This run uses the IHP SG13G2 PDK with a modified .lib file. The gates' delay, capacitance and power values were changed, so the results differ from those of the original IHP SG13G2. The other PDK files (.lef, .gds, wire RC) are unchanged.

===== config.mk =====
export PLATFORM = ihp-sg13g2
export DESIGN_NAME = peg_game_engine
export DESIGN_NICKNAME = d
export VERILOG_FILES = /design/src/rtl/peg_game_pkg.sv /design/src/rtl/peg_game_scorer.sv /design/src/rtl/peg_game_engine.sv
export SDC_FILE = /design/constraint.sdc
export NUM_CORES = 1
export LEC_CHECK = 0
export BUFFER_PORTS_ARGS = -buffer_cell sg13g2_buf_2
export CAP_MARGIN = 20
export CORE_ASPECT_RATIO = 1.2
export CORE_MARGIN = 22
export CORE_UTILIZATION = 35
export DETAILED_ROUTE_END_ITERATION = 6
export LIB_FILES = /design/modified/sg13g2_stdcell_typ_1p20V_25C.lib
export PLACE_DENSITY = 0.49
export SLEW_MARGIN = 5
export SYNTH_ARGS = -nofsm -noshare
export SYNTH_HDL_FRONTEND = slang
export SYNTH_SLANG_ARGS = --single-unit
export TNS_END_PERCENT = 100

===== constraint.sdc =====
create_clock -name clock -period 6.79 [get_ports clock]
set_input_delay 2.037 -clock clock [delete_from_list [all_inputs] [get_ports clock]]
set_output_delay 2.037 -clock clock [all_outputs]
set_load 0.1 [all_outputs]

===== src/rtl/peg_game_pkg.sv =====
// peg_game_pkg: shared states, LFSR taps and touch-to-pixel scaling for the peg game
package peg_game_pkg;
    typedef enum logic [2:0] {
        IDLE       = 3'd0,
        PLAY       = 3'd1,
        SCORE_PASS = 3'd2,
        SCORE_MIN  = 3'd3,
        HOLD       = 3'd4,
        WON        = 3'd5,
        LOST       = 3'd6
    } gameState_t;

    localparam logic [1:0] SC_IDLE = 2'd0, SC_PASS = 2'd1, SC_MIN = 2'd2, SC_FIN = 2'd3;

    localparam int LFSR_TAP0 = 0, LFSR_TAP1 = 1, LFSR_TAP2 = 2, LFSR_TAP3 = 12;

    localparam int X_SCALE = 15, Y_SCALE = 25, PIX_ROUND = 64, PIX_SHIFT = 7;

    // 19 bits covers 4095*25+64 without overflow
    function automatic logic [11:0] toPixel(input logic [11:0] coord, input int scale);
        logic [18:0] t;
        t = 19'(coord) * 19'(scale) + 19'(PIX_ROUND);
        return 12'(t >> PIX_SHIFT);
    endfunction
endpackage


===== src/rtl/peg_game_scorer.sv =====
// peg_scorer: sequential black/white scoring, one peg then one colour per cycle
module peg_scorer
    import peg_game_pkg::*;
#(
    parameter int N_PEGS   = 4,
    parameter int N_COLORS = 6,
    parameter int COLOR_W  = 3
) (
    input  logic                        clock,
    input  logic                        reset,
    input  logic                        start,
    input  logic [N_PEGS*COLOR_W-1:0]   guess,
    input  logic [N_PEGS*COLOR_W-1:0]   solution,
    output logic                        passDone,
    output logic                        done,
    output logic [3:0]                  black,
    output logic [3:0]                  white
);
    logic [1:0]         phase;
    logic [3:0]         idx, blackCnt, total, minCnt;
    logic [3:0]         histG [2**COLOR_W];
    logic [3:0]         histS [2**COLOR_W];
    logic [COLOR_W-1:0] g, s, c;

    always_comb begin
        g = guess[int'(idx)*COLOR_W +: COLOR_W];
        s = solution[int'(idx)*COLOR_W +: COLOR_W];
        c = COLOR_W'(idx + 4'd1);
        minCnt = histG[c] < histS[c] ? histG[c] : histS[c];
        passDone = phase == SC_PASS && idx == 4'(N_PEGS-1);
        done = phase == SC_FIN;
        black = blackCnt;
        white = total - blackCnt;
    end

    always_ff @(posedge clock or negedge reset) begin
        if (!reset) begin
            phase <= SC_IDLE;
            idx <= '0;
            blackCnt <= '0;
            total <= '0;
            for (int i = 0; i < 2**COLOR_W; i++) begin
                histG[i] <= '0;
                histS[i] <= '0;
            end
        end else begin
            case (phase)
                SC_IDLE: if (start) begin
                    phase <= SC_PASS;
                    idx <= '0;
                    blackCnt <= '0;
                    total <= '0;
                    for (int i = 0; i < 2**COLOR_W; i++) begin
                        histG[i] <= '0;
                        histS[i] <= '0;
                    end
                end
                SC_PASS: begin
                    blackCnt <= blackCnt + 4'(g == s);
                    histG[g] <= histG[g] + 1'b1;
                    histS[s] <= histS[s] + 1'b1;
                    idx <= passDone ? '0 : idx + 1'b1;
                    phase <= passDone ? SC_MIN : SC_PASS;
                end
                SC_MIN: begin
                    total <= total + minCnt;
                    idx <= idx + 1'b1;
                    phase <= idx == 4'(N_COLORS-1) ? SC_FIN : SC_MIN;
                end
                default: phase <= SC_IDLE;
            endcase
        end
    end
endmodule


===== src/rtl/peg_game_engine.sv =====
// peg_game_engine: touch-driven code-breaking game with LFSR secret and sequential scoring
module peg_game_engine
    import peg_game_pkg::*;
#(
    parameter int          N_PEGS      = 4,
    parameter int          N_COLORS    = 6,
    parameter int          N_ROWS      = 8,
    parameter int          COLOR_W     = 3,
    parameter int          ROW_H       = 100,
    parameter int          COL_W       = 96,
    parameter int          TOUCH_DELAY = 15000000,
    parameter int          HOLD_CYCLES = 25000000,
    parameter logic [31:0] SEED        = 32'h046319FE
) (
    input  logic                        clock,
    input  logic                        reset,
    input  logic [11:0]                 x_coord,
    input  logic [11:0]                 y_coord,
    input  logic                        new_coord,
    output logic [N_PEGS*COLOR_W-1:0]   guess,
    output logic [N_PEGS*COLOR_W-1:0]   solution,
    output logic [2:0]                  row_idx,
    output logic [3:0]                  black_pegs,
    output logic [3:0]                  white_pegs,
    output logic                        score_valid,
    output logic                        busy,
    output logic                        game_won,
    output logic                        game_lost,
    output logic [7:0]                  sel_col
);
    gameState_t                 state;
    logic [31:0]                lfsr, delayCnt, holdCnt;
    logic [11:0]                xPix, yPix, lastX, lastY;
    logic [N_PEGS:0]            colHit;
    logic [N_PEGS*COLOR_W-1:0]  newSol, nextGuess;
    logic                       accept, inRow, allSet, start, passDone, done;
    logic [3:0]                 black, white;

    always_comb begin
        xPix = toPixel(x_coord, X_SCALE);
        yPix = toPixel(y_coord, Y_SCALE);
        accept = new_coord && delayCnt == TOUCH_DELAY && (xPix != lastX || yPix != lastY);
        inRow = 32'(row_idx) * ROW_H < 32'(yPix) && 32'(yPix) <= (32'(row_idx) + 1) * ROW_H;
        allSet = 1'b1;
        for (int k = 0; k <= N_PEGS; k++)
            colHit[k] = 32'(k * COL_W) < 32'(xPix) && 32'(xPix) <= 32'((k + 1) * COL_W);
        for (int k = 0; k < N_PEGS; k++) begin
            allSet &= guess[k*COLOR_W +: COLOR_W] != 0;
            nextGuess[k*COLOR_W +: COLOR_W] = !colHit[k] ? guess[k*COLOR_W +: COLOR_W] :
                (guess[k*COLOR_W +: COLOR_W] == COLOR_W'(N_COLORS) || guess[k*COLOR_W +: COLOR_W] == 0) ?
                COLOR_W'(1) : guess[k*COLOR_W +: COLOR_W] + 1'b1;
            // pegs beyond the 32-bit LFSR reuse its bytes cyclically
            newSol[k*COLOR_W +: COLOR_W] = COLOR_W'(32'(lfsr[(8*k)%32 +: 8]) % N_COLORS + 1);
        end
        start = state == PLAY && accept && inRow && colHit[N_PEGS] && allSet;
        busy = state == SCORE_PASS || state == SCORE_MIN || state == HOLD;
        game_won = state == WON;
        game_lost = state == LOST;
    end

    peg_scorer #(.N_PEGS(N_PEGS), .N_COLORS(N_COLORS), .COLOR_W(COLOR_W)) scorer (
        .clock(clock), .reset(reset), .start(start), .guess(guess), .solution(solution),
        .passDone(passDone), .done(done), .black(black), .white(white)
    );

    always_ff @(posedge clock or negedge reset) begin
        if (!reset) begin
            state <= IDLE;
            lfsr <= SEED;
            delayCnt <= '0;
            holdCnt <= '0;
            lastX <= '1;
            lastY <= '1;
            row_idx <= 3'(N_ROWS-1);
            guess <= '0;
            solution <= '0;
            black_pegs <= '0;
            white_pegs <= '0;
            score_valid <= 1'b0;
            sel_col <= '0;
        end else begin
            lfsr <= {lfsr[LFSR_TAP0] ^ lfsr[LFSR_TAP1] ^ lfsr[LFSR_TAP2] ^ lfsr[LFSR_TAP3], lfsr[31:1]};
            delayCnt <= accept ? '0 : delayCnt < TOUCH_DELAY ? delayCnt + 1 : delayCnt;
            if (accept) begin
                lastX <= xPix;
                lastY <= yPix;
            end
            score_valid <= 1'b0;
            case (state)
                IDLE: if (accept) begin
                    state <= PLAY;
                    solution <= newSol;
                end
                PLAY: begin
                    if (start) state <= SCORE_PASS;
                    else if (accept && inRow && |colHit[N_PEGS-1:0]) begin
                        guess <= nextGuess;
                        sel_col <= 8'(colHit[N_PEGS-1:0]);
                    end
                end
                SCORE_PASS: if (passDone) state <= SCORE_MIN;
                SCORE_MIN: if (done) begin
                    black_pegs <= black;
                    white_pegs <= white;
                    score_valid <= 1'b1;
                    holdCnt <= '0;
                    if (black == 4'(N_PEGS)) state <= WON;
                    else if (row_idx == 0) state <= LOST;
                    else state <= HOLD;
                end
                HOLD: if (holdCnt == HOLD_CYCLES - 1) begin
                    state <= PLAY;
                    row_idx <= row_idx - 1'b1;
                    guess <= '0;
                    sel_col <= '0;
                    black_pegs <= '0;
                    white_pegs <= '0;
                    holdCnt <= '0;
                end else holdCnt <= holdCnt + 1;
                default: ;
            endcase
        end
    end
endmodule


===== ihp-sg13g2_excerpts/config.mk =====
# Some lines of ihp-sg13g2/config.mk
# A value set with ?= is a default, which the design's own settings replace.
export DONT_USE_CELLS += \
sg13g2_lgcp_1 \
sg13g2_sighold \
sg13g2_slgcp_1 \
sg13g2_dfrbp_2
export MIN_ROUTING_LAYER    ?= Metal2
export MAX_ROUTING_LAYER    ?= Metal5

===== ihp-sg13g2_excerpts/tech.lef =====
# Some lines of ihp-sg13g2/lef/sg13g2_tech.lef
LAYER Metal2
  TYPE ROUTING ;
  DIRECTION VERTICAL ;
  PITCH 0.48 ;
  WIDTH 0.20 ;
END Metal2
LAYER Metal3
  TYPE ROUTING ;
  DIRECTION HORIZONTAL ;
  PITCH 0.42 ;
  WIDTH 0.20 ;
END Metal3
LAYER Metal4
  TYPE ROUTING ;
  DIRECTION VERTICAL ;
  PITCH 0.48 ;
  WIDTH 0.20 ;
END Metal4
LAYER Metal5
  TYPE ROUTING ;
  DIRECTION HORIZONTAL ;
  PITCH 0.42 ;
  WIDTH 0.20 ;
END Metal5
# Some lines of ihp-sg13g2/lef/sg13g2_stdcell.lef
SITE CoreSite
  CLASS CORE ;
  SIZE 0.48 BY 3.78 ;
END CoreSite

===== ihp-sg13g2_excerpts/setRC.tcl =====
# Some lines of ihp-sg13g2/setRC.tcl
# kohm/um and pF/um, for estimates until the routed wires are extracted.
set_layer_rc -layer Metal2 -resistance 2.53519E-03 -capacitance 1.69121E-04
set_layer_rc -layer Metal3 -resistance 1.54329E-03 -capacitance 1.82832E-04
set_layer_rc -layer Metal4 -resistance 6.31424E-04 -capacitance 1.66454E-04
set_layer_rc -layer Metal5 -resistance 6.84051E-04 -capacitance 8.57431E-05
set_wire_rc -signal -resistance 2.07259E-03 -capacitance 1.73072E-04
set_wire_rc -clock -resistance 2.48603E-03 -capacitance 1.44812E-04

===== ihp-sg13g2_excerpts/modified/cells.lib =====
/* Modified .lib (not the original IHP SG13G2 values) */
/* An excerpt, not the whole library; the values are the modified ones that the flow read. Cells:
   for some kinds of gate, the type with the most instances after synthesis. It also covers part of
   the worst setup path after layout. Some of that path's arcs have their delay table, with only the
   index points near the path's slews and loads. Of an arc's conditions, only those that set its
   delay on the path are kept. The other tables are samples, cut to their first index points.
   Everything else is left out. */
/* /design/modified/sg13g2_stdcell_typ_1p20V_25C.lib (modified) */
library (sg13g2_stdcell_typ_1p20V_25C) {
  delay_model : table_lookup;
  capacitive_load_unit (1,pf);
  leakage_power_unit : "1pW";
  time_unit : "1ns";
  voltage_unit : "1V";
  input_threshold_pct_fall : 50;
  input_threshold_pct_rise : 50;
  nom_voltage : 1.2;
  output_threshold_pct_fall : 50;
  output_threshold_pct_rise : 50;
  slew_lower_threshold_pct_fall : 20;
  slew_lower_threshold_pct_rise : 20;
  slew_upper_threshold_pct_fall : 80;
  slew_upper_threshold_pct_rise : 80;
  power_lut_template (POWER_7x7ds1) {
    variable_1 : input_transition_time;
    variable_2 : total_output_net_capacitance;
  }
  lu_table_template (TIMING_DELAY_7x7ds1) {
    variable_1 : input_net_transition;
    variable_2 : total_output_net_capacitance;
  }
  power_lut_template (passive_POWER_7x1ds1) {
    variable_1 : input_transition_time;
  }
  cell (sg13g2_a21oi_1) {
    area : 9.072;
    cell_leakage_power : 151.11;
    pin (Y) {
      direction : "output";
      function : "!((A1*A2)+B1)";
    }
    pin (A1) {
      direction : "input";
      capacitance : 0.00349615;
      rise_capacitance : 0.00346367;
      fall_capacitance : 0.00352863;
    }
    pin (A2) {
      direction : "input";
      capacitance : 0.00353741;
      rise_capacitance : 0.00359115;
      fall_capacitance : 0.00348367;
    }
    pin (B1) {
      direction : "input";
      capacitance : 0.00333882;
      rise_capacitance : 0.00342061;
      fall_capacitance : 0.00325704;
    }
  }
  cell (sg13g2_a221oi_1) {
    area : 14.5152;
    pin (Y) {
      direction : "output";
      function : "!((A1*A2)+(B1*B2)+C1)";
      timing () {
        related_pin : "B2";
        timing_sense : negative_unate;
        timing_type : combinational;
        when : "(A1 * !A2 * B1 * !C1)";
        cell_rise (TIMING_DELAY_7x7ds1) {
          index_1 ("0.0966, 0.174, 0.3294");
          index_2 ("0.001, 0.0234, 0.039");
          values ( \
            "0.0735842, 0.182299, 0.256595", \
            "0.0850441, 0.196744, 0.271131", \
            "0.102632, 0.224634, 0.300386" \
          );
        }
      }
    }
    pin (A1) {
      direction : "input";
      capacitance : 0.0034412;
      rise_capacitance : 0.00341185;
      fall_capacitance : 0.00347055;
    }
    pin (A2) {
      direction : "input";
      capacitance : 0.00348287;
      rise_capacitance : 0.00353888;
      fall_capacitance : 0.00342686;
    }
    pin (B1) {
      direction : "input";
      capacitance : 0.00339245;
      rise_capacitance : 0.0033828;
      fall_capacitance : 0.00340211;
    }
    pin (B2) {
      direction : "input";
      capacitance : 0.00350388;
      rise_capacitance : 0.00357889;
      fall_capacitance : 0.00342889;
    }
    pin (C1) {
      direction : "input";
      capacitance : 0.00331284;
      rise_capacitance : 0.00340271;
      fall_capacitance : 0.00322298;
    }
  }
  cell (sg13g2_and2_1) {
    area : 9.072;
    cell_leakage_power : 218.8;
    pin (X) {
      direction : "output";
      function : "(A*B)";
      timing () {
        related_pin : "A";
        timing_sense : positive_unate;
        timing_type : combinational;
        cell_fall (TIMING_DELAY_7x7ds1) {
          index_1 ("0.0186, 0.0966");
          index_2 ("0.001, 0.0234");
          values ( \
            "0.0479234, 0.0954533", \
            "0.0764469, 0.125162" \
          );
        }
      }
    }
    pin (A) {
      direction : "input";
      capacitance : 0.00216118;
      rise_capacitance : 0.00216271;
      fall_capacitance : 0.00215963;
    }
    pin (B) {
      direction : "input";
      capacitance : 0.0021557;
      rise_capacitance : 0.00220107;
      fall_capacitance : 0.00211033;
    }
  }
  cell (sg13g2_buf_1) {
    area : 7.2576;
    cell_leakage_power : 120.246;
    pin (X) {
      direction : "output";
      function : "A";
      timing () {
        related_pin : "A";
        timing_sense : positive_unate;
        timing_type : combinational;
        cell_rise (TIMING_DELAY_7x7ds1) {
          index_1 ("0.0186, 0.0966, 0.174");
          index_2 ("0.0234, 0.039, 0.0648");
          values ( \
            "0.0726485, 0.100101, 0.145416", \
            "0.0940136, 0.121511, 0.166755", \
            "0.107591, 0.135036, 0.180356" \
          );
        }
      }
    }
    pin (A) {
      direction : "input";
      capacitance : 0.00255763;
      rise_capacitance : 0.00259078;
      fall_capacitance : 0.00252448;
    }
  }
  cell (sg13g2_dfrbpq_1) {
    area : 48.9888;
    cell_leakage_power : 1036.35;
    pin (Q) {
      direction : "output";
      function : "IQ";
      timing () {
        related_pin : "CLK";
        timing_sense : non_unate;
        timing_type : rising_edge;
        cell_rise (TIMING_DELAY_7x7ds1) {
          index_1 ("0.0186, 0.0966");
          index_2 ("0.001, 0.0234, 0.039");
          values ( \
            "0.117234, 0.166167, 0.198654", \
            "0.145412, 0.194776, 0.227351" \
          );
        }
      }
    }
    pin (CLK) {
      direction : "input";
      capacitance : 0.00329592;
      rise_capacitance : 0.00353353;
      fall_capacitance : 0.00301871;
      internal_power () {
        rise_power (passive_POWER_7x1ds1) {
          index_1 ("0.0186, 0.0966, 0.174");
          values ( \
            "0.0148027, 0.0142851, 0.0143204" \
          );
        }
      }
    }
    pin (D) {
      direction : "input";
      capacitance : 0.00168935;
      rise_capacitance : 0.00167734;
      fall_capacitance : 0.00170137;
    }
    pin (RESET_B) {
      direction : "input";
      capacitance : 0.00605313;
      rise_capacitance : 0.00606494;
      fall_capacitance : 0.00604327;
    }
    ff (IQ,IQN) {
      clear : "RESET_B'";
      clocked_on : "CLK";
      next_state : "D";
    }
  }
  cell (sg13g2_inv_1) {
    area : 5.4432;
    cell_leakage_power : 75.6038;
    pin (Y) {
      direction : "output";
      function : "!(A)";
      timing () {
        related_pin : "A";
        timing_sense : negative_unate;
        timing_type : combinational;
        cell_rise (TIMING_DELAY_7x7ds1) {
          index_1 ("0.0186, 0.0966, 0.174");
          index_2 ("0.001, 0.0234");
          values ( \
            "0.0207703, 0.0857459", \
            "0.0402317, 0.128653", \
            "0.0499539, 0.16264" \
          );
        }
      }
    }
    pin (A) {
      direction : "input";
      capacitance : 0.00275275;
      rise_capacitance : 0.00280243;
      fall_capacitance : 0.00270308;
    }
  }
  cell (sg13g2_mux2_1) {
    area : 18.144;
    cell_leakage_power : 300.534;
    pin (X) {
      direction : "output";
      function : "(!S*A0)+(S*A1)";
      timing () {
        related_pin : "A0";
        timing_sense : positive_unate;
        timing_type : combinational;
        cell_rise (TIMING_DELAY_7x7ds1) {
          index_1 ("0.0186, 0.0966, 0.174");
          index_2 ("0.001, 0.0234, 0.039");
          values ( \
            "0.0552114, 0.104564, 0.135585", \
            "0.0800298, 0.129615, 0.160704", \
            "0.0969185, 0.147128, 0.178316" \
          );
        }
      }
    }
    pin (A0) {
      direction : "input";
      capacitance : 0.0030308;
      rise_capacitance : 0.00307708;
      fall_capacitance : 0.00298451;
    }
    pin (A1) {
      direction : "input";
      capacitance : 0.00314422;
      rise_capacitance : 0.00319032;
      fall_capacitance : 0.00309813;
    }
    pin (S) {
      direction : "input";
      capacitance : 0.00550484;
      rise_capacitance : 0.00555528;
      fall_capacitance : 0.00545439;
    }
  }
  cell (sg13g2_nand2_1) {
    area : 7.2576;
    cell_leakage_power : 89.3702;
    pin (Y) {
      direction : "output";
      function : "!(A*B)";
      internal_power () {
        related_pin : "B";
        rise_power (POWER_7x7ds1) {
          index_1 ("0.0186, 0.0966");
          index_2 ("0.001, 0.0234");
          values ( \
            "0.00243605, 0.0026203", \
            "0.00224554, 0.0024503" \
          );
        }
      }
    }
    pin (A) {
      direction : "input";
      capacitance : 0.00323224;
      rise_capacitance : 0.00327896;
      fall_capacitance : 0.00318553;
    }
    pin (B) {
      direction : "input";
      capacitance : 0.00333549;
      rise_capacitance : 0.00346755;
      fall_capacitance : 0.00320342;
    }
  }
  cell (sg13g2_nand3_1) {
    area : 9.072;
    pin (Y) {
      direction : "output";
      function : "!(A*B*C)";
      timing () {
        related_pin : "A";
        timing_sense : negative_unate;
        timing_type : combinational;
        cell_fall (TIMING_DELAY_7x7ds1) {
          index_1 ("0.0966, 0.174, 0.3294");
          index_2 ("0.001, 0.0234, 0.039");
          values ( \
            "0.0485944, 0.151957, 0.217472", \
            "0.0599432, 0.17663, 0.243442", \
            "0.0757022, 0.217845, 0.291287" \
          );
        }
      }
    }
    pin (A) {
      direction : "input";
      capacitance : 0.00322534;
      rise_capacitance : 0.00326563;
      fall_capacitance : 0.00318506;
    }
    pin (B) {
      direction : "input";
      capacitance : 0.00337063;
      rise_capacitance : 0.0034887;
      fall_capacitance : 0.00325256;
    }
    pin (C) {
      direction : "input";
      capacitance : 0.00333667;
      rise_capacitance : 0.00347228;
      fall_capacitance : 0.00320106;
    }
  }
  cell (sg13g2_nor2_1) {
    area : 7.2576;
    cell_leakage_power : 171.652;
    pin (Y) {
      direction : "output";
      function : "!(A+B)";
    }
    pin (A) {
      direction : "input";
      capacitance : 0.00328393;
      rise_capacitance : 0.00325315;
      fall_capacitance : 0.00331471;
    }
    pin (B) {
      direction : "input";
      capacitance : 0.00315258;
      rise_capacitance : 0.00323219;
      fall_capacitance : 0.00307297;
    }
  }
  cell (sg13g2_nor3_2) {
    area : 16.3296;
    pin (Y) {
      direction : "output";
      function : "!(A+B+C)";
      timing () {
        related_pin : "C";
        timing_sense : negative_unate;
        timing_type : combinational;
        cell_rise (TIMING_DELAY_7x7ds1) {
          index_1 ("0.174, 0.3294, 0.6408");
          index_2 ("0.001, 0.0468, 0.078");
          values ( \
            "0.0444093, 0.166127, 0.239211", \
            "0.0547956, 0.197588, 0.272889", \
            "0.0698052, 0.249051, 0.334787" \
          );
        }
      }
    }
    pin (A) {
      direction : "input";
      capacitance : 0.00622047;
      rise_capacitance : 0.00614942;
      fall_capacitance : 0.00629151;
    }
    pin (B) {
      direction : "input";
      capacitance : 0.00621194;
      rise_capacitance : 0.00621016;
      fall_capacitance : 0.00621372;
    }
    pin (C) {
      direction : "input";
      capacitance : 0.0060176;
      rise_capacitance : 0.0062026;
      fall_capacitance : 0.00583258;
    }
  }
  cell (sg13g2_o21ai_1) {
    area : 9.072;
    cell_leakage_power : 182.362;
    pin (Y) {
      direction : "output";
      function : "!((A1+A2)*B1)";
      timing () {
        related_pin : "A2";
        timing_sense : negative_unate;
        timing_type : combinational;
        cell_rise (TIMING_DELAY_7x7ds1) {
          index_1 ("0.0186, 0.0966");
          index_2 ("0.0234, 0.039");
          values ( \
            "0.201219, 0.301074", \
            "0.234353, 0.334536" \
          );
        }
      }
      internal_power () {
        related_pin : "B1";
        rise_power (POWER_7x7ds1) {
          index_1 ("0.0186, 0.0966, 0.174");
          index_2 ("0.001, 0.0234");
          values ( \
            "0.00195054, 0.00254204", \
            "0.0017739, 0.00227019", \
            "0.00194467, 0.00210359" \
          );
        }
      }
    }
    pin (A1) {
      direction : "input";
      capacitance : 0.00367499;
      rise_capacitance : 0.00377596;
      fall_capacitance : 0.00357402;
    }
    pin (A2) {
      direction : "input";
      capacitance : 0.00364125;
      rise_capacitance : 0.00384502;
      fall_capacitance : 0.00343749;
    }
    pin (B1) {
      direction : "input";
      capacitance : 0.0034985;
      rise_capacitance : 0.00359659;
      fall_capacitance : 0.00340041;
    }
  }
  cell (sg13g2_or2_1) {
    area : 9.072;
    cell_leakage_power : 148.215;
    pin (X) {
      direction : "output";
      function : "(A+B)";
      timing () {
        related_pin : "A";
        timing_sense : positive_unate;
        timing_type : combinational;
        cell_rise (TIMING_DELAY_7x7ds1) {
          index_1 ("0.0186, 0.0966");
          index_2 ("0.001, 0.0234, 0.039");
          values ( \
            "0.0428387, 0.0929792, 0.125988", \
            "0.0710831, 0.121621, 0.154671" \
          );
        }
      }
    }
    pin (A) {
      direction : "input";
      capacitance : 0.00293781;
      rise_capacitance : 0.00292657;
      fall_capacitance : 0.00294905;
    }
    pin (B) {
      direction : "input";
      capacitance : 0.00273357;
      rise_capacitance : 0.00279526;
      fall_capacitance : 0.00267187;
    }
  }
  cell (sg13g2_tielo) {
    area : 7.2576;
    cell_leakage_power : 127.844;
    pin (L_LO) {
      direction : "output";
      function : "0";
    }
  }
  cell (sg13g2_xnor2_1) {
    area : 14.5152;
    cell_leakage_power : 249.302;
    pin (Y) {
      direction : "output";
      function : "!(A^B)";
      timing () {
        related_pin : "B";
        timing_sense : non_unate;
        timing_type : combinational;
        cell_rise (TIMING_DELAY_7x7ds1) {
          index_1 ("0.0966, 0.174, 0.3294");
          index_2 ("0.001, 0.0234");
          values ( \
            "0.0588425, 0.168654", \
            "0.0726859, 0.195388", \
            "0.0914222, 0.242188" \
          );
        }
      }
    }
    pin (A) {
      direction : "input";
      capacitance : 0.00567801;
      rise_capacitance : 0.00571153;
      fall_capacitance : 0.00564449;
    }
    pin (B) {
      direction : "input";
      capacitance : 0.00513919;
      rise_capacitance : 0.00516071;
      fall_capacitance : 0.00511768;
    }
  }
}

The following results are with the modified .lib, not the original.
# Use of the excerpt's cells after synthesis
# synth_cell_usage
cell_type,count,total_area_um2
nand2_1,300,2177.3
o21ai_1,250,2268.0
dfrbpq_1,237,11610.3
buf_1,215,1560.4
nor2_1,146,1059.6
nand3_1,124,1124.9
a21oi_1,108,979.8
inv_1,89,484.4
xnor2_1,74,1074.1
mux2_1,70,1270.1
and2_1,62,562.5
a221oi_1,43,624.2
or2_1,29,263.1
nor3_2,2,32.7
tielo,1,7.3
types not in the excerpt (26),587,7494.8
total,2337,32593.4

# Cell delays on the worst setup path of the routed design
# Loads are pin plus wire capacitance. Wire resistance can move a delay away from a plain table lookup.
# layout_path_start
kind,input -> register
input_arrival_ns,2.0370
# layout_arcs
cell_type,pins,edge_in_out,input_wire_delay_ns,input_transition_ns,fanout,load_pF,arc_delay_ns,out_arrival_ns
buf_2,A to X,rise to rise,0.0001,0.0002,8,0.0353,0.0622,2.0994
buf_1,A to X,rise to rise,0.0009,0.0508,7,0.0289,0.0910,2.1913
buf_1,A to X,rise to rise,0.0003,0.0779,6,0.0340,0.1073,2.2989
xor2_1,A to X,rise to rise,0.0005,0.0908,6,0.0288,0.2107,2.5100
nand3_1,A to Y,rise to fall,0.0007,0.2014,2,0.0074,0.0973,2.6080
and2_1,B to X,fall to fall,0.0000,0.0762,4,0.0220,0.1203,2.7284
and2_1,A to X,fall to fall,0.0002,0.0659,3,0.0130,0.0910,2.8196
o21ai_1,A2 to Y,fall to rise,0.0001,0.0423,6,0.0358,0.2904,3.1101
nand3_1,B to Y,rise to fall,0.0008,0.3475,3,0.0155,0.1722,3.2831
a221oi_1,B2 to Y,fall to rise,0.0001,0.1314,6,0.0276,0.2087,3.4919
xnor2_1,B to Y,rise to rise,0.0006,0.2146,3,0.0148,0.1576,3.6500
xnor2_1,B to Y,rise to fall,0.0001,0.1340,1,0.0046,0.0730,3.7232
nand4_1,A to Y,fall to rise,0.0000,0.0386,7,0.0297,0.0835,3.8067
nand4_1,A to Y,rise to fall,0.0003,0.0986,8,0.0472,0.3191,4.1262
nor3_2,C to Y,fall to rise,0.0024,0.3710,5,0.0274,0.1415,4.2701
buf_1,A to X,rise to rise,0.0003,0.1304,7,0.0479,0.1427,4.4131
buf_1,A to X,rise to rise,0.0004,0.1260,7,0.0359,0.1208,4.5343
buf_1,A to X,rise to rise,0.0004,0.0958,7,0.0366,0.1168,4.6514
buf_1,A to X,rise to rise,0.0005,0.0976,6,0.0326,0.1100,4.7619
o21ai_1,A1 to Y,rise to fall,0.0006,0.0874,1,0.0042,0.0790,4.8415
# layout_capture
t_arrival_ns,4.8415
required_ns,6.8641
slack_ns,2.0225

The following results are with the modified .lib, not the original.
==> flow_metrics.py <==
metrics = {
    "place": {
        "place.port_buffers": 69,
        "place_congestion": 0.492,
        "pre_cts_ws_ps": 1870,
        "dp_hpwl_um": 52200,
    },
    "die": {
        "core_um2": 92600,
        "rows": 88,
        "taps": 0,
        "fp.dieH_um": 378,
        "die_w_um": 323,
        "dieArea_um2": 122000,
        "start_util": 0.352,
        "ios": 74,
    },
    "clock_tree": {
        "cts_tree": "done",
        "post_cts_resized": 0,
        "clkTransAtPathRegs_ps": 20,
        "htreeDepth": 3,
        "clockBufferDepth": 3,
        "root_buffer": "buf_16",
        "postCtsSetupRepairBufs": 0,
        "clk_latency_ps": 170,
        "cts-buffers-inserted": 39,
        "cts_sinks": 237,
        "ctsHoldBuffers": 0,
    },
    "critical_path": {
        "cp_cell_sequence": "buf_2 -> buf_1 -> buf_1 -> xor2_1 -> nand3_1 -> and2_1 -> and2_1 -> o21ai_1 -> nand3_1 -> a221oi_1 -> xnor2_1 -> xnor2_1 -> nand4_1 -> nand4_1 -> nor3_2 -> buf_1 -> buf_1 -> buf_1 -> buf_1 -> o21ai_1",
        "path_buf_inv": 7,
        "crit_path_end_kind": "flop",
        "crit_family": "simple AND/OR/NAND/NOR gates",
        "critical_path_class": "in -> reg",
        "max_stage_delay_ps": 320,
        "rrSetupSlack_ps": 4730,
        "arrival_ps": 4840,
        "crit_path_max_fanout": 8,
        "crit_path_start_kind": "input pin",
        "crit_slowest_cell": "nand4_1",
        "worstPathRequired_ps": 6860,
        "timing.critical_path.mode_cell": "buf_1",
    },
    "layout": {
        "n_antenna_cell": 0,
        "fillCellCount": 6035,
        "final_layout_size_suffix_gt1_frac": 0.0541,
        "area_growth_pct": 2.95,
        "nets": 2353,
    },
    "routing": {
        "num_vias": 15882,
        "drtPass1Iterations": 5,
        "ant_nets": 0,
        "drt-wirelength-per-cell_um": 28.7,
        "vias_per_cell": 6.83,
        "drc": 0,
        "drt_iter0_drc": 751,
        "routed_wl_um": 66700,
    },
    "synthesis": {
        "yosysTopAreaCellShare": 0.356,
        "yosys_warnings": 1,
        "synth-main-ff-cell": "dfrbpq_1",
        "ys_types": 41,
        "synthesis.area_um2": 32600,
        "ys_ff_latch": 237,
        "synth.area.top_cells": "dfrbpq_1 36%, o21ai_1 7.0%, nand2_1 6.7%, buf_1 4.8%, mux2_1 3.9%",
        "synth_common_cells": "300 x nand2_1, 250 x o21ai_1, 237 x dfrbpq_1",
        "synthCells": 2337,
        "seq_area_frac_synth": 0.356,
        "yosys.area.top_type": "dfrbpq_1",
        "yosysMostFrequentCell": "nand2_1",
        "avgSynthCellArea_um2": 13.9,
    },
    "pwr": {
        "ir_worst_vdd_mv": 2.75,
        "power_uw": 4630,
        "powerDensity_nw_per_um2": 138,
        "power_leakage_uw": 8.18,
    },
    "min_path": {
        "hold_class": "reg -> reg",
    },
    "sta": {
        "fin_skew_ps": 7.86,
        "relSlewSlack": 0.829,
        "hold_viol": 0,
        "max_freq_mhz": 210,
        "maxSlewViolCount": 0,
        "fin_ws_ps": 2020,
        "drv_fanout": 0,
        "final.setup.tns_ps": 0,
        "final.min_clock_period_ps": 4770,
        "rsz0062_at_grt": "no",
        "fin_crit_sh": 0.702,
        "final-setup-viol-count": 0,
        "worst_pin_slew_ps": 429,
    },
    "global_routing": {
        "grt_max_degree": 9,
        "grt_overflow": 0,
        "grt_pass1_vias": 16218,
        "grt_usage": 0.0711,
        "grt_pass1_wl_um": 105000,
        "antenna_found_initial": 0,
    },
    "run": {
        "max_cap_violations": 0,
    },
    "run_status": {
        "status": "complete, no violations",
    },
}
[per-layer routing]
layer	share of wire	global-route usage	wire length, um	vias to the layer above
Metal2	0.50	0.165	33100	7408
Metal1	-	-	-	8180
Metal4	0.026	0.00126	1760	2
Metal5	0.00015	0	10	-
Metal3	0.48	0.122	31800	292
[state kept, by name, summed over array words and instances (netlist names), 10 cells and up]
signal / count
delayCnt: 32
lfsr: 32
solution: 12
lastY: 10
holdCnt: 32
scorer.histS: 32
guess: 12
lastX: 10
scorer.histG: 32
[cells by family after synthesis]
logic type / share of synthesized area
xor gates and xnor gates: 0.0494
AOI/OAI and AO/OA: 0.157
DFF: 0.356
muxes: 0.0676
other: 0.000223
and+or+nand+nor: 0.268
buffers and inverters: 0.101
[layout by cell type (no fill, tap or decap), types with 63 or more instances in the layout]
cell	synthesis	routed
a21oi_1	108	108
buf_1	215	171
buf_2	39	69
dfrbpq_1	237	237
inv_1	89	89
mux2_1	70	70
nand2_1	300	300
nand3_1	124	124
nor2_1	146	146
nor2b_1	63	63
o21ai_1	250	250
xnor2_1	74	74
[power by group]
group,switching (uW),internal (uW)
clock network,497,1020
registers,26.8,2520
logic,344,220
total,867,3750
[worst paths after layout]
check	startpoint	end	cells after the start
max	x_coord[7]	scorer.histS[18]$_DFFE_PN0P_	20
min	delayCnt[31]$_DFFE_PN0P_	delayCnt[31]$_DFFE_PN0P_	0
max reg2reg	scorer.idx[1]$_DFFE_PN0P_	scorer.histS[3]$_DFFE_PN0P_	11
min reg2reg	delayCnt[31]$_DFFE_PN0P_	delayCnt[31]$_DFFE_PN0P_	0
max in group asynchronous	reset	lastX[1]$_DFFE_PN1P_	7
min in group asynchronous	reset	scorer.histG[29]$_DFFE_PN0P_	1
[cell type report]
| class | count | area [um^2] | share of cell area |
|---|---|---|---|
| flip-flops and latches | 237 | 11600 | 0.346 |
| tie cells | 4 | 29.0 | 0.000865 |
| inverters | 92 | 506 | 0.0151 |
| clock inverters | 1 | 10.9 | 0.000324 |
| clock buffers | 41 | 1860 | 0.0554 |
| repair buffers | 240 | 1870 | 0.0556 |
| multi-input cells | 1712 | 17700 | 0.527 |
[worst reg2reg max path: stages (launching register included)]
cell      delay [ps]
dfrbpq_1         280
buf_1            220
mux4_1           220
inv_1            160
nor4_1           270
a22oi_1           70
and3_1            90
or2_1            100
nor2_1            40
xor2_1           350
nand2_1          100
o21ai_1           50
[per-stage QoR]
step | instance area [um^2] | instances | utilization | hold WS, ps
finish | 33600 | 2327 | 0.362 | 152
global route | 33600 | 2327 | 0.362 | 158
CTS | 33600 | 2327 | 0.362 | 154
detailed placement | 31700 | 2285 | 0.342 | 151
global placement | 31700 | 2285 | 0.342 | 149
floorplan | 32600 | 2340 | - | 143
No activity file was read; power rests on OpenSTA's default activity.
